[src/rtl/fb_pkg.sv]
// Shared geometry, widths and writer state encoding for the ping-pong frame buffer.
package fb_pkg;
   localparam int FB_W      = 320;
   localparam int FB_H      = 240;
   localparam int FRAME_PIX = FB_W * FB_H;
   localparam int PIX_W     = 12;
   localparam int OFF_W     = 17;
   localparam int ADDR_W    = 18;
   localparam int CNT_W     = 8;

   typedef enum logic [1:0] {
      W_IDLE  = 2'd0,
      W_WRITE = 2'd1,
      W_DONE  = 2'd2
   } wr_state_e;
endpackage

[src/rtl/fb_wr_addrgen.sv]
// In-frame write offset counter: a write either uses the current offset or is forced to
// offset zero, and the counter then moves to the following pixel, wrapping after the last one.
module fb_wr_addrgen #(
   parameter int FRAME_PIX = fb_pkg::FRAME_PIX,
   parameter int OFF_W     = fb_pkg::OFF_W
) (
   input  logic             clk,
   input  logic             srst,
   input  logic             wr_i,
   input  logic             ld_zero_i,
   output logic [OFF_W-1:0] off_o,
   output logic             last_o
);
   logic [OFF_W-1:0] off_q, off_d;

   assign off_o  = ld_zero_i ? '0 : off_q;
   assign last_o = (off_o == OFF_W'(FRAME_PIX - 1));

   always_comb begin
      off_d = off_q;
      if (wr_i) begin
         off_d = last_o ? '0 : off_o + OFF_W'(1);
      end
   end

   always_ff @(posedge clk) begin
      if (srst) begin
         off_q <= '0;
      end else begin
         off_q <= off_d;
      end
   end
endmodule

[src/rtl/fb_bank_sched.sv]
// Ping-pong frame-buffer scheduler: capture writes fill the back bank, VGA reads the
// front bank, and the two are exchanged only on a VGA frame start once a frame is complete.
module fb_bank_sched #(
   parameter int FRAME_PIX = fb_pkg::FRAME_PIX,
   parameter int PIX_W     = fb_pkg::PIX_W,
   parameter int OFF_W     = fb_pkg::OFF_W,
   parameter int ADDR_W    = fb_pkg::ADDR_W,
   parameter int CNT_W     = fb_pkg::CNT_W
) (
   input  logic              clk25,
   input  logic              rst_clk25,
   input  logic              wr_valid,
   input  logic              wr_sof,
   input  logic [PIX_W-1:0]  wr_data,
   input  logic              rd_frame_start,
   input  logic [OFF_W-1:0]  rd_pix_addr,
   output logic [ADDR_W-1:0] rd_addr,
   output logic              wr_en,
   output logic [ADDR_W-1:0] wr_addr,
   output logic [PIX_W-1:0]  wr_dout,
   output logic              disp_bank,
   output logic              swap_pulse,
   output logic [CNT_W-1:0]  drop_cnt,
   output logic [CNT_W-1:0]  err_cnt
);
   import fb_pkg::*;

   typedef logic [ADDR_W-1:0] addr_t;

   function automatic addr_t bank_base(input logic bank);
      return bank ? addr_t'(FRAME_PIX) : '0;
   endfunction

   wr_state_e        state_q, state_d;
   logic             disp_q, disp_d, wrb_q, wrb_d;
   logic             wr_en_q, swap_q, swap_d;
   addr_t            wr_addr_q;
   logic [PIX_W-1:0] wr_dout_q;
   logic [CNT_W-1:0] drop_q, err_q;
   logic             do_wr, ld_zero, sel_bank, drop_inc, err_inc, last;
   logic             sof;
   logic [OFF_W-1:0] off;

   assign sof = wr_valid & wr_sof;

   fb_wr_addrgen #(
      .FRAME_PIX (FRAME_PIX),
      .OFF_W     (OFF_W)
   ) u_addrgen (
      .clk       (clk25),
      .srst      (rst_clk25),
      .wr_i      (do_wr),
      .ld_zero_i (ld_zero),
      .off_o     (off),
      .last_o    (last)
   );

   always_comb begin
      state_d  = state_q;
      disp_d   = disp_q;
      wrb_d    = wrb_q;
      swap_d   = 1'b0;
      do_wr    = 1'b0;
      ld_zero  = 1'b0;
      sel_bank = wrb_q;
      drop_inc = 1'b0;
      err_inc  = 1'b0;
      case (state_q)
         W_IDLE: begin
            if (sof) begin
               do_wr   = 1'b1;
               ld_zero = 1'b1;
               state_d = W_WRITE;
            end
         end
         W_WRITE: begin
            if (sof) begin
               err_inc = 1'b1;
               do_wr   = 1'b1;
               ld_zero = 1'b1;
            end else if (wr_valid) begin
               do_wr = 1'b1;
               if (last) begin
                  state_d = W_DONE;
               end
            end
         end
         W_DONE: begin
            if (rd_frame_start) begin
               disp_d = wrb_q;
               wrb_d  = disp_q;
               swap_d = 1'b1;
               // A coincident sof goes straight into the bank that just left the display.
               if (sof) begin
                  do_wr    = 1'b1;
                  ld_zero  = 1'b1;
                  sel_bank = disp_q;
                  state_d  = W_WRITE;
               end else begin
                  state_d = W_IDLE;
               end
            end else if (sof) begin
               drop_inc = 1'b1;
               do_wr    = 1'b1;
               ld_zero  = 1'b1;
               state_d  = W_WRITE;
            end
         end
         default: state_d = W_IDLE;
      endcase
   end

   always_ff @(posedge clk25) begin
      if (rst_clk25) begin
         state_q   <= W_IDLE;
         disp_q    <= 1'b0;
         wrb_q     <= 1'b1;
         wr_en_q   <= 1'b0;
         wr_addr_q <= '0;
         wr_dout_q <= '0;
         swap_q    <= 1'b0;
         drop_q    <= '0;
         err_q     <= '0;
      end else begin
         state_q <= state_d;
         disp_q  <= disp_d;
         wrb_q   <= wrb_d;
         wr_en_q <= do_wr;
         swap_q  <= swap_d;
         if (do_wr) begin
            wr_addr_q <= bank_base(sel_bank) + addr_t'(off);
            wr_dout_q <= wr_data;
         end
         if (drop_inc && (drop_q != '1)) begin
            drop_q <= drop_q + CNT_W'(1);
         end
         if (err_inc && (err_q != '1)) begin
            err_q <= err_q + CNT_W'(1);
         end
      end
   end

   assign rd_addr    = bank_base(disp_q) + addr_t'(rd_pix_addr);
   assign wr_en      = wr_en_q;
   assign wr_addr    = wr_addr_q;
   assign wr_dout    = wr_dout_q;
   assign disp_bank  = disp_q;
   assign swap_pulse = swap_q;
   assign drop_cnt   = drop_q;
   assign err_cnt    = err_q;
endmodule

[config.mk]
export PLATFORM = asap7
export DESIGN_NAME = fb_bank_sched
export DESIGN_NICKNAME = d
export VERILOG_FILES = /design/src/rtl/fb_pkg.sv /design/src/rtl/fb_wr_addrgen.sv /design/src/rtl/fb_bank_sched.sv
export SDC_FILE = /design/constraint.sdc
export NUM_CORES = 1
export LEC_CHECK = 0
export BUFFER_PORTS_ARGS = -buffer_cell BUFx2_ASAP7_75t_R
export CAP_MARGIN = 10
export CORE_MARGIN = 0.75
export CORE_UTILIZATION = 40
export CORNER = WC
export DETAILED_ROUTE_END_ITERATION = 12
export PLACE_DENSITY = 0.69
export RECOVER_POWER = 25
export SYNTH_ARGS = -nofsm -noshare
export SYNTH_HDL_FRONTEND = slang
export SYNTH_SLANG_ARGS = --single-unit
[constraint.sdc]
# times in ps, capacitances in fF
create_clock -name clk25 -period 470 [get_ports clk25]
set_clock_uncertainty 20 [all_clocks]
set_input_delay 94 -clock clk25 [delete_from_list [all_inputs] [get_ports clk25]]
set_output_delay 94 -clock clk25 [all_outputs]
set_load 2 [all_outputs]
# Word-level counts from Yosys, hierarchy flattened
# Cells that the tools add are included.
[op_classes]
n_addsub = 5
eq_ne = 8
n_mux = 23
n_bitwise = 2
n_reduce_logical = 8
[ops]
columns = ["cell", "n"]
rows = [
  ["two-way mux 17 bit", 4],
  ["adder 17 x 17 -> 18 bit", 2],
  ["adder 17 x 1 -> 17 bit, second input constant", 1],
  ["equality test 17 bit, second input constant", 1],
  ["adder 8 x 1 -> 8 bit, second input constant", 2],
  ["!= test 8 bit, second input constant", 2],
  ["two-way mux 1 bit", 12],
  ["two-way mux 2 bit", 5],
  ["case mux 2 bit (3 select lines)", 1],
  ["!= test 2 bit, second input constant", 2],
  ["OR reduction 2 bit", 2],
  ["AND reduction 3 bit", 1],
  ["OR reduction 3 bit", 1],
  ["equality test 2 x 1 -> 1 bit, second input constant", 1],
  ["equality test 2 bit, second input constant", 1],
  ["logical AND 1 bit", 2],
  ["logical NOT 2 bit", 1],
  ["!= test 2 x 1 -> 1 bit, second input constant", 1],
  ["case mux 1 bit (2 select lines)", 1],
  ["AND reduction 2 bit", 1],
  ["AND 1 bit", 1],
  ["inverter 1 bit", 1],
]
[totals]
register_bits = 69
in_bits = 34
wordCells = 56

# Logic depth before layout (Yosys ltp)
# Gate-level depths: netlist of the first run.
[depth]
depth_word = 9
ltp_mapped = 8
ltp_nobuf = 5

# By module
# A second synthesis of the first run with hierarchy kept.
[hier_totals]
hier_cells = 476
area_unflattened_um2 = 57.226
[by_module_without_submodules]
columns = ["mod", "n_inst", "cells_per_inst", "area_per_inst_um2", "seq_area_each_um2"]
rows = [
  ["fb_bank_sched", 1, 336, 40.620, 15.163],
  ["fb_wr_addrgen", 1, 140, 16.607, 4.957],
]

# Worst setup path after synthesis of the first run
# OpenSTA, ideal clock, no wires.
[synth_path]
kind = "input to register"
from = "in wr_valid"
to = "reg state_q[0]"
setup_time_ps = 8.2
arrival_ps = 492.2
required_time_ps = 441.8
path_slack_ps = -50.5
cell_stages = 7
cell_sequence = "BUFx6f OA211x2 OR5x1 OR5x1 OR3x1 OA211x2 BUFx3"
[synth_via]
elab_chain_cells = 7
word_cells_on_any_way = 13
[synth_rtl]
columns = ["element", "line_no", "source"]
rows = [
  ["start, declared", "fb_bank_sched.sv:12", "input logic wr_valid,"],
  ["AND 1 bit", "fb_bank_sched.sv:44", "assign sof = wr_valid & wr_sof;"],
  ["two-way mux 1 bit (2 in series)", "--", ""],
  ["two-way mux 17 bit", "fb_wr_addrgen.sv:16", "assign off_o = ld_zero_i ? '0 : off_q;"],
  ["equality test 17 bit", "fb_wr_addrgen.sv:17", "assign last_o = (off_o == OFF_W'(FRAME_PIX - 1));"],
  ["!= test 2 x 1 -> 1 bit (no source line)", "--", ""],
  ["AND reduction 3 bit (no source line)", "--", ""],
  ["end signal, assigned", "fb_bank_sched.sv:125", "state_q <= state_d;"],
  ["end, declared", "fb_bank_sched.sv:34", "wr_state_e state_q, state_d;"],
]
# Parallel ways exist; a longest one is shown, timed or not.
# A chain may end at the register's enable or synchronous reset.

# Worst setup path after layout of the first run
[layout_path]
from = "reg disp_q, in the netlist disp_bank"
to = "out rd_addr[16]"
[layout_via]
elab_chain_cells = 2
[layout_rtl]
columns = ["element", "line_no", "source"]
rows = [
  ["start, declared", "fb_bank_sched.sv:35", "logic disp_q, disp_d, wrb_q, wrb_d;"],
  ["start signal, assigned", "fb_bank_sched.sv:126", "disp_q <= disp_d;"],
  ["two-way mux 17 bit", "fb_bank_sched.sv:31", "return bank ? addr_t'(FRAME_PIX) : '0;"],
  ["adder 17 x 17 -> 18 bit", "fb_bank_sched.sv:143", "assign rd_addr = bank_base(disp_q) + addr_t'(rd_pix_addr);"],
  ["end, declared", "fb_bank_sched.sv:17", "output logic [ADDR_W-1:0] rd_addr,"],
]
# No other way between the ends.

==> results.cfg, run 1 <==
[routing]
drt-total-wl_um = 1138
m3_length_um = 546
wl_per_cell_um = 1.732
drt_iter0_markers = 107
via_per_inst = 6.790
dr_wl_m4_um = 110
drc = 0
firstDrtPassIters = 4
drt-m2-wl_um = 428
drtAntennaViolNets = 0
dr_total_vias = 4461

[timing]
slew_violations = 0
tns_ps = -26.77
fin_crit_ps = 487.5
slew_headroom = 0.4464
setup_violations = 2
hold_ws_ps = 37.67
post-route-period-util = 1.037
tightestPinTransition_ps = 177.1
rsz0062_at_grt = yes
finalHoldViolations = 0
fmax_mhz = 2051
final.setup.worst_slack_ps = -17.47

[die]
rows = 43
dieWidth_um = 13.41
initial_core_util = 0.4113
dieArea_sq_um = 179.8
ios = 101
core-area_sq_um = 137.9
die_y_um = 13.41

[run]
cap_violations = 0

[power_and_ir_drop]
peakVddDrop_uv = 1945
powerDensity_mw_per_mm2 = 4511
p_leak_nw = 921.8
power.total_uw = 308.0

[logic_synthesis]
synth_cell_types = 31
ys_ff_latch = 69
synth_cells = 470
syn-num-nets = 504
syn_area_per_cell_sq_um = 0.1207
ys_warn_count = 1
ys_seq_area_frac = 0.3547
synth_area_sq_um = 56.73

[worst_setup_path]
r2r_cells = 6
cp-start-kind = register
path_buf_inv = 2
r2r_start = state_q[0]$_SDFFE_PP0P_
max_stage_delay_ps = 90
worst-path-max-fanout = 3
crit_chain = INVx1 -> OA21x2 -> AND3x1 -> XNOR2x2 -> BUFx6f
worstSetupPathType = reg2out
timing.reg2reg.setup_slack_ps = 1
crit_slowest_cell = DFFHQNx1
cp_top_family = flip-flops
cp.arrival_ps = 373
worst_r2r_endpoint = drop_cnt[7]$_SDFFE_PP0P_
cp.required_ps = 356
cp-end-kind = output port

[min_path]
holdPathEnd = u_addrgen.off_q[9]$_SDFFE_PP0P_
hold_path.class = in2reg
hold_depth = 3
hold_start = rst_clk25

[place]
dp_cells = 632
pre_cts_ws_ps = -14.78
dp_hpwl_um = 868.9
placedInstanceArea_sq_um = 64.98
port_buffers = 80
gp_congestion = 0.5935

[grt]
grt_max_degree = 29
globalRoute.totalOverflow = 0
grt_util_m4 = 0.02642
use_m3 = 0.1543
grt_pass1_wl_um = 1826
use_m2 = 0.1692
grt-busiest-layer = M2
grt_usage = 0.07864
first_global_vias = 4201

[cts]
cts_hold_buf = 0
cts_tree = built
root_buffer = BUFx4
cts_buffers = 9
cts.sinks = 69
clk_pin_slew_worst_paths_ps = 34
h-tree-depth = 3
cts_buffer_depth = 2
clock_latency_ps = 92

[final_layout]
drive_above_1_share = 0.4396
areaGrowthSynthToFinish_pct = 20.38
regArea_sq_um = 20.12
stdcell_area_sq_um = 68.29
fillers = 750
multiInputGateArea_sq_um = 29.20
final_util = 0.4951
final_common_cell = BUFx2
final_cell_count_no_fill = 657
fin_nets = 601
final_cell_mix = 135 x BUFx2, 69 x DFFHQNx1, 61 x INVx1, 35 x OR3x1, 23 x OA211x2
antenna_cells = 0

[outcome]
violations = negative setup slack
status = finished, violations left
==> per-layer routing <==
metal  up-vias  part of all wire
M1        1782                 -
M2        2305              0.38
M3         295              0.48
M4          79             0.097
M5           0             0.046
M6           0                 0
M7           -                 0
==> tightest hold or removal path, stage by stage <==
cell	delay, ps
BUFx2	23
INVx2	25
AND3x1	31
==> cell type report <==
| cell class | instances | area share |
|---|---|---|
| multi-input combinational | 276 | 0.4276 |
| inverter | 63 | 0.04078 |
| sequential | 69 | 0.2946 |
| tap | 86 | 0.03672 |
| timing repair buffer | 148 | 0.1659 |
| clock buffer | 15 | 0.03437 |
==> repair_timing <==
| action | 4_1_cts | 5_1_grt |
|---|---|---|
| cloned | 0 | 0 |
| pin swaps | 2 | 5 |
| endpoints found under the hold margin | 0 | 0 |
| gates resized for setup | 5 | 7 |
| endpoints found under the setup margin | 8 | 32 |
| setup buffers | 4 | 6 |
==> cells in the mapped netlist <==
| library cell | number | area share |
|---|---|---|
| NAND2x1 | 22 | 0.034 |
| AO32x1 | 3 | 0.0062 |
| INVx1 | 63 | 0.049 |
| BUFx2 | 58 | 0.075 |
| AND5x1 | 1 | 0.0021 |
| AOI221x1 | 1 | 0.0036 |
| AOI211x1 | 3 | 0.0093 |
| OR2x2 | 8 | 0.012 |
| OAI21x1 | 5 | 0.010 |
| OR3x1 | 35 | 0.054 |
| OR4x1 | 18 | 0.032 |
| NAND3x1 | 2 | 0.0057 |
| BUFx3 | 2 | 0.0031 |
| XOR2x2 | 3 | 0.0085 |
| NOR2x1 | 14 | 0.022 |
| OA31x2 | 1 | 0.0039 |
| BUFx4f | 1 | 0.0021 |
| OR5x1 | 17 | 0.035 |
| OA211x2 | 23 | 0.047 |
| DFFHQNx1 | 69 | 0.35 |
| OA21x2 | 14 | 0.025 |
| AO21x1 | 21 | 0.032 |
| AND3x1 | 21 | 0.032 |
| OA222x2 | 1 | 0.0031 |
| BUFx6f | 1 | 0.0026 |
| XNOR2x2 | 18 | 0.051 |
| AND4x1 | 7 | 0.013 |
| AND2x2 | 17 | 0.026 |
| AO221x1 | 4 | 0.010 |
| AOI21x1 | 16 | 0.033 |
| NOR3x1 | 1 | 0.0028 |
==> how the worst max path moves through the flow <==
stage,from,endpoint,slack [ps],cells past startpoint
after floorplan,wr_valid,state_q[0]$_SDFFE_PP0P_,-46,7
after global placement,wr_sof,drop_cnt[7]$_SDFFE_PP0P_,-11,7
after detailed placement,wr_sof,drop_cnt[7]$_SDFFE_PP0P_,-15,7
after CTS,disp_bank$_SDFFE_PP0P_,rd_addr[16],-24,5
after global routing,disp_bank$_SDFFE_PP0P_,rd_addr[16],-33,5
final,disp_bank$_SDFFE_PP0P_,rd_addr[16],-17,5
==> logic make-up (layout without fill, tap and decap cells) <==
group,after synthesis,after routing,share of synthesized area
AOI/OAI and AO/OA,92,92,0.1843
xor gates and xnor gates,21,21,0.05937
buffers and inverters,125,226,0.1308
DFF,69,69,0.3547
and+or+nand+nor,163,163,0.2709
==> state kept, by name, indices dropped and copies added (netlist names) <==
name / flops
u_addrgen.off_q: 17
swap_pulse: 1
err_cnt: 8
wrb_q: 1
wr_addr: 18
wr_dout: 12
disp_bank: 1
drop_cnt: 8
state_q: 2
wr_en: 1
==> where the power goes <==
part / leakage, nW / switching (mW) / internal [mW] / total (mW)
logic: 697 / 0.0210 / 0.0189 / 0.0406
registers: 180 / 0.00154 / 0.142 / 0.143
clock network: 44.6 / 0.0478 / 0.0762 / 0.124
total: 922 / 0.0704 / 0.237 / 0.308
(Power assumes the default switching activity.)
==> run 2: changes to the inputs <==
--- a/config.mk
+++ b/config.mk
@@ -15,4 +15,6 @@
 export RECOVER_POWER = 25
 export SYNTH_ARGS = -nofsm -noshare
 export SYNTH_HDL_FRONTEND = slang
+export SYNTH_HIERARCHICAL = 1
+export SYNTH_MINIMUM_KEEP_SIZE = 0
 export SYNTH_SLANG_ARGS = --single-unit
==> run 2 against run 1 <==
The flow still finishes with violations (negative setup slack). Critical endpoint is now u_addrgen/off_q[14]$_SDFFE_PP0P_. Via count fell by 5.1%. Area after synthesis rose by 0.87%. Count of clock-buffer cells in the layout fell by 3. Largest power group unchanged. Setup slack got worse by 17 ps. Critical path type is now reg2reg. Worst hold slack improved by 21 ps. First-iteration DRC count fell by 32%.
==> results.cfg, run 2 <==
[worst_setup_path]
crit_slowest_cell = DFFHQNx1
cp.arrival_ps = 551
r2r_start = state_q[0]$_SDFFE_PP0P_
path_buf_inv = 0
cp-end-kind = register
crit_top_cell = OR5x1
worst-path-max-fanout = 6
critPathCapture = u_addrgen/off_q[14]$_SDFFE_PP0P_
cp-start-kind = register
timing.reg2reg.setup_slack_ps = -35
cp.required_ps = 517
crit_cells = 6
worst_r2r_endpoint = u_addrgen/off_q[14]$_SDFFE_PP0P_
worstSetupPathType = reg2reg
crit_chain = OA211x2 -> OR2x2 -> OR5x1 -> OR3x1 -> OR5x1 -> AOI21x1
r2r_cells = 6
crit_path_start = state_q[0]$_SDFFE_PP0P_
max_stage_delay_ps = 93
cp_top_family = simple AND/OR/NAND/NOR gates

[timing]
hold_ws_ps = 58.21
rsz0062_at_grt = yes
final.setup.worst_slack_ps = -34.70
fmax_mhz = 1981
setup_violations = 16
fin_crit_ps = 504.7
finalHoldViolations = 0
post-route-period-util = 1.074
slew_headroom = 0.4420
slew_violations = 0
tightestPinTransition_ps = 178.6

[place]
gp_congestion = 0.5818
dp_cells = 636
port_buffers = 80
placedInstanceArea_sq_um = 64.97
dp_hpwl_um = 824.7

[logic_synthesis]
synth_top_area_frac = 0.3516
synthArstFlopShare = 0
synth_cells = 476
syn_area_per_cell_sq_um = 0.1202
syn-num-nets = 510
synth_adder_area_share = 0
synth_common_cells = 71 x INVx1, 69 x DFFHQNx1, 54 x BUFx2
synthMostInstantiatedCell = INVx1
synth-simple-area-share = 0.2543
ys_warn_count = 33
yosys.area.top_type = DFFHQNx1
synth-xor-area-share = 0.07057
synth_comb_area_leader = simple AND/OR/NAND/NOR gates
synthTopCellsByArea = DFFHQNx1 35%, OA211x2 7.5%, BUFx2 6.9%
synth_area_sq_um = 57.23
ys_ff_latch = 69
synth_compound_area_frac = 0.1791
ys.flop_type = DFFHQNx1
ys_seq_area_frac = 0.3516
synth_cell_types = 35

[routing]
drc = 0
drt-m2-wl_um = 446
dr_total_vias = 4232
wl_per_cell_um = 1.673
drt-total-wl_um = 1111
firstDrtPassIters = 4
drt_iter0_markers = 73
drtAntennaViolNets = 0
dr_wl_m4_um = 83
via_per_inst = 6.373
m3_length_um = 535

[cts]
cts.sinks = 69
clock_latency_ps = 92
clk_pin_slew_worst_paths_ps = 37
cts_buffer_depth = 2
h-tree-depth = 3
root_buffer = BUFx4
cts_buffers = 9
cts_tree = built

[final_layout]
largest_register_ffs = 18
final_cell_count_no_fill = 664
multiInputGateArea_sq_um = 29.54
regArea_sq_um = 20.12
drive_above_1_share = 0.5347
final_util = 0.4875
stdcell_area_sq_um = 69.11
antenna_cells = 0
final_cell_mix = 126 x BUFx2, 69 x DFFHQNx1, 67 x INVx1, 37 x OA211x2, 29 x OR2x2
areaGrowthSynthToFinish_pct = 20.76
fillers = 703
final_common_cell = BUFx2
fin_nets = 605

[die]
dieArea_sq_um = 181.2
dieWidth_um = 13.46
initial_core_util = 0.4036
core-area_sq_um = 141.8
ios = 101
rows = 44
die_y_um = 13.46

[power_and_ir_drop]
p_leak_nw = 1001
powerDensity_mw_per_mm2 = 4266
peakVddDrop_uv = 1633

[grt]
first_global_vias = 4069
grt_pass1_wl_um = 1842
grt_max_degree = 41
globalRoute.totalOverflow = 0
grt_usage = 0.07821

[min_path]
hold_path.class = in2reg

[run]
cap_violations = 0

[outcome]
violations = negative setup slack
status = finished, violations left
-- run 2: power by group --
part           total (mW)  switching, mW  internal, mW
clock               0.106         0.0502        0.0553
combinational      0.0441         0.0219        0.0215
sequential          0.145        0.00177         0.143
total               0.295         0.0738         0.220
-- run 2: kinds of logic (layout without fill, tap and decap cells) --
group | after synthesis | after routing
simple gates | 155 | 155
buf+inv | 136 | 236
compound gates | 91 | 91
flops | 69 | 69
xor+xnor | 25 | 25
-- run 2: what timing repair did --
action                     4_1_cts  5_1_grt
resized for setup               15       20
pin swaps                       19       14
hold buffers                     0        0
hold endpoints to repair         0        0
setup endpoints to repair       41       26
setup buffers                    7        5
-- run 2: tightest hold or removal path: cells and delay by family --
family	cells	cell delay [ps]
simple gates	1	24
buf+inv	1	19
compound gates	1	31
-- run 2: metrics by stage --
step,setup TNS (ps),setup WS (ps),power (mW)
floorplan,-907.0,-96.96,0.1866
global placement,-1130,-58.89,0.1926
detailed placement,-1240,-62.88,0.1931
CTS,-465.1,-40.72,0.2959
global route,-420.9,-45.05,0.3036
finish,-232.2,-34.70,0.2948
-- run 2: metal layers --
metal  track usage  vias to the layer above
M3          0.1556                      206
M2          0.1716                     2225
M1               -                     1728
M6       0.0003670                        0
M7               0                        -
M4         0.02251                       71
M5         0.03129                        2
-- run 2: area by class of cell --
class	instances	area share
well taps	88	0.03713
inverters	72	0.04705
repair buffers	148	0.1690
clock inverters	4	0.004641
flip-flops and latches	69	0.2911
clock buffers	12	0.02363
multi-input cells	271	0.4274
-- run 2: worst min-delay path by stage --
| stage | start | endpoint | slack, ps | cells after the start |
|---|---|---|---|---|
| after floorplan | err_cnt[7]$_SDFFE_PP0P_ | err_cnt[7]$_SDFFE_PP0P_ | 71 | 1 |
| after global placement | err_cnt[7]$_SDFFE_PP0P_ | err_cnt[7]$_SDFFE_PP0P_ | 74 | 1 |
| after detailed placement | err_cnt[7]$_SDFFE_PP0P_ | err_cnt[7]$_SDFFE_PP0P_ | 75 | 1 |
| after CTS | wr_data[10] | wr_dout[10]$_SDFFE_PP0P_ | 56 | 3 |
| after global routing | wr_data[10] | wr_dout[10]$_SDFFE_PP0P_ | 52 | 3 |
| final | wr_data[10] | wr_dout[10]$_SDFFE_PP0P_ | 58 | 3 |
==> run 3: changes to the inputs <==
--- a/config.mk
+++ b/config.mk
@@ -8,10 +8,10 @@
 export BUFFER_PORTS_ARGS = -buffer_cell BUFx2_ASAP7_75t_R
 export CAP_MARGIN = 10
 export CORE_MARGIN = 0.75
-export CORE_UTILIZATION = 40
+export CORE_UTILIZATION = 30
 export CORNER = WC
 export DETAILED_ROUTE_END_ITERATION = 12
-export PLACE_DENSITY = 0.69
+export PLACE_DENSITY = 0.56
 export RECOVER_POWER = 25
 export SYNTH_ARGS = -nofsm -noshare
 export SYNTH_HDL_FRONTEND = slang
==> run 3 against run 2 <==
The flow still finishes with violations (negative setup slack). Final area increased by 1.8%. Worst hold slack got worse by 33 ps. Sequential cell count stayed put. Critical path depth increased by 1. Critical endpoint is now u_addrgen/off_q[15]$_SDFFE_PP0P_. Largest power group unchanged.
==> results.cfg, run 3 (synthesized netlist as in run 2, its figures left out) <==
[outcome]
status = finished, violations left
violations = negative setup slack

[routing]
dr_wl_m4_um = 90
m3_length_um = 556
drtAntennaViolNets = 0
wl_per_cell_um = 1.703
firstDrtPassIters = 4
drt_iter0_markers = 84
drt-m2-wl_um = 467
drt-total-wl_um = 1172
dr_total_vias = 4199
drc = 0
via_per_inst = 6.103

[final_layout]
antenna_cells = 0
final_common_cell = BUFx2
regArea_sq_um = 20.12
final_cell_mix = 139 x BUFx2, 69 x DFFHQNx1, 67 x INVx1, 37 x OA211x2, 29 x OR2x2
fillers = 944
stdcell_area_sq_um = 70.35
largest_register_ffs = 18
final_cell_count_no_fill = 688
multiInputGateArea_sq_um = 29.25
areaGrowthSynthToFinish_pct = 22.93
drive_above_1_share = 0.5391
fin_nets = 617

[timing]
tightestPinTransition_ps = 169.4
fmax_mhz = 2006
fin_crit_ps = 498.6
finalHoldViolations = 0
setup_violations = 18
slew_headroom = 0.4706
slew_violations = 0
final.setup.worst_slack_ps = -28.56
post-route-period-util = 1.061
rsz0062_at_grt = yes

[place]
dp_cells = 650
dp_hpwl_um = 878.9
gp_congestion = 0.5732
placedInstanceArea_sq_um = 65.46
port_buffers = 80

[power_and_ir_drop]
p_leak_nw = 1013
pwr-share-seq = 0.464
pwr-share-comb = 0.145
p_sw_uw = 72.42
power_frac_clock = 0.391
powerDensity_mw_per_mm2 = 4449
swShare = 0.2314
peakVddDrop_uv = 1369
internal-power_uw = 239.5

[worst_setup_path]
crit_path_start = state_q[1]$_SDFFE_PP0P_
cp-start-kind = register
cp.arrival_ps = 552
timing.reg2reg.setup_slack_ps = -29
worst_r2r_endpoint = u_addrgen/off_q[15]$_SDFFE_PP0P_
cp.required_ps = 524
r2r_start = state_q[1]$_SDFFE_PP0P_
critPathCapture = u_addrgen/off_q[15]$_SDFFE_PP0P_
worst-path-max-fanout = 7
cp-end-kind = register
worstSetupPathType = reg2reg
r2r_cells = 7

[cts]
clock_latency_ps = 92
clk_pin_slew_worst_paths_ps = 34
cts_tree = built
root_buffer = BUFx4
cts_buffer_depth = 2
cts.sinks = 69
h-tree-depth = 3
cts_buffers = 9

[die]
core-area_sq_um = 185.9
initial_core_util = 0.3078
die_y_um = 15.31
dieArea_sq_um = 234.4
dieWidth_um = 15.31
rows = 50
ios = 101

[grt]
grt_usage = 0.06200
grt_max_degree = 32
globalRoute.totalOverflow = 0
first_global_vias = 4117
grt_pass1_wl_um = 1845

[min_path]
hold_path.class = in2reg

[run]
cap_violations = 0
-- run 3: power groups by stage --
| stage | Sequential [mW] | Clock [mW] | Combinational [mW] |
|---|---|---|---|
| final | 0.145 | 0.122 | 0.0454 |
| after global routing | 0.145 | 0.129 | 0.0478 |
| after CTS | 0.145 | 0.125 | 0.0445 |
| after detailed placement | 0.151 | 0 | 0.0430 |
| after global placement | 0.150 | 0 | 0.0426 |
| after floorplan | 0.151 | 0 | 0.0361 |
-- run 3: repair_timing --
| action | 4_1_cts | 5_1_grt |
|---|---|---|
| setup endpoints to repair | 27 | 26 |
| gates resized for setup | 21 | 11 |
| pin swaps | 14 | 9 |
| setup buffers | 10 | 14 |
| hold buffers | 0 | 0 |
-- run 3: cell type report --
type,instances,share of cell area
multi-input combinational,271,0.4158
sequential,69,0.2860
timing repair buffer,160,0.1774
inverter,72,0.04622
tap,100,0.04145
clock buffer,16,0.03316
-- run 3: stage by stage --
| stage | total power [mW] | util | setup TNS, ps | worst slack, ps | hold slack (ps) |
|---|---|---|---|---|---|
| 5_1_grt | 0.3223 | 0.3784 | -510.5 | -36.45 | 20.82 |
| 2_1_floorplan | 0.1866 | - | -907.0 | -96.96 | 71.27 |
| 3_5_place_dp | 0.1935 | 0.3522 | -1565 | -81.82 | 75.94 |
| 3_3_place_gp | 0.1931 | 0.3522 | -1461 | -77.67 | 74.03 |
| 6_report | 0.3130 | 0.3784 | -276.5 | -28.56 | 25.00 |
| 4_1_cts | 0.3147 | 0.3721 | -309.1 | -28.56 | 21.28 |
-- run 3: how the worst min path moves through the flow --
stage                       startpoint                 endpoint  slack (ps)  cells past startpoint
5_1_grt                      rst_clk25  err_cnt[7]$_SDFFE_PP0P_          21                      2
2_1_floorplan  err_cnt[7]$_SDFFE_PP0P_  err_cnt[7]$_SDFFE_PP0P_          71                      1
4_1_cts                      rst_clk25  err_cnt[7]$_SDFFE_PP0P_          21                      2
6_report                     rst_clk25  err_cnt[7]$_SDFFE_PP0P_          25                      2
3_3_place_gp   err_cnt[7]$_SDFFE_PP0P_  err_cnt[7]$_SDFFE_PP0P_          74                      1
3_5_place_dp   err_cnt[7]$_SDFFE_PP0P_  err_cnt[7]$_SDFFE_PP0P_          76                      1
-- run 3: worst max-delay path, cell delays in order (launching register included) --
cell and delay, ps:
DFFHQNx1 89, OA211x2 75, BUFx3 39, BUFx6f 28, OR4x1 63, OR5x2 89
XNOR2x2 46, AND2x2 28
-- run 3: per-layer routing --
metal  up-vias  GRT usage  share of wire
M3         191     0.1220           0.47
M7           -          0              0
M6           0  0.0005565              0
M4          76    0.02215          0.077
M1        1750          -              -
M5           4    0.02630          0.049
M2        2178     0.1326           0.40
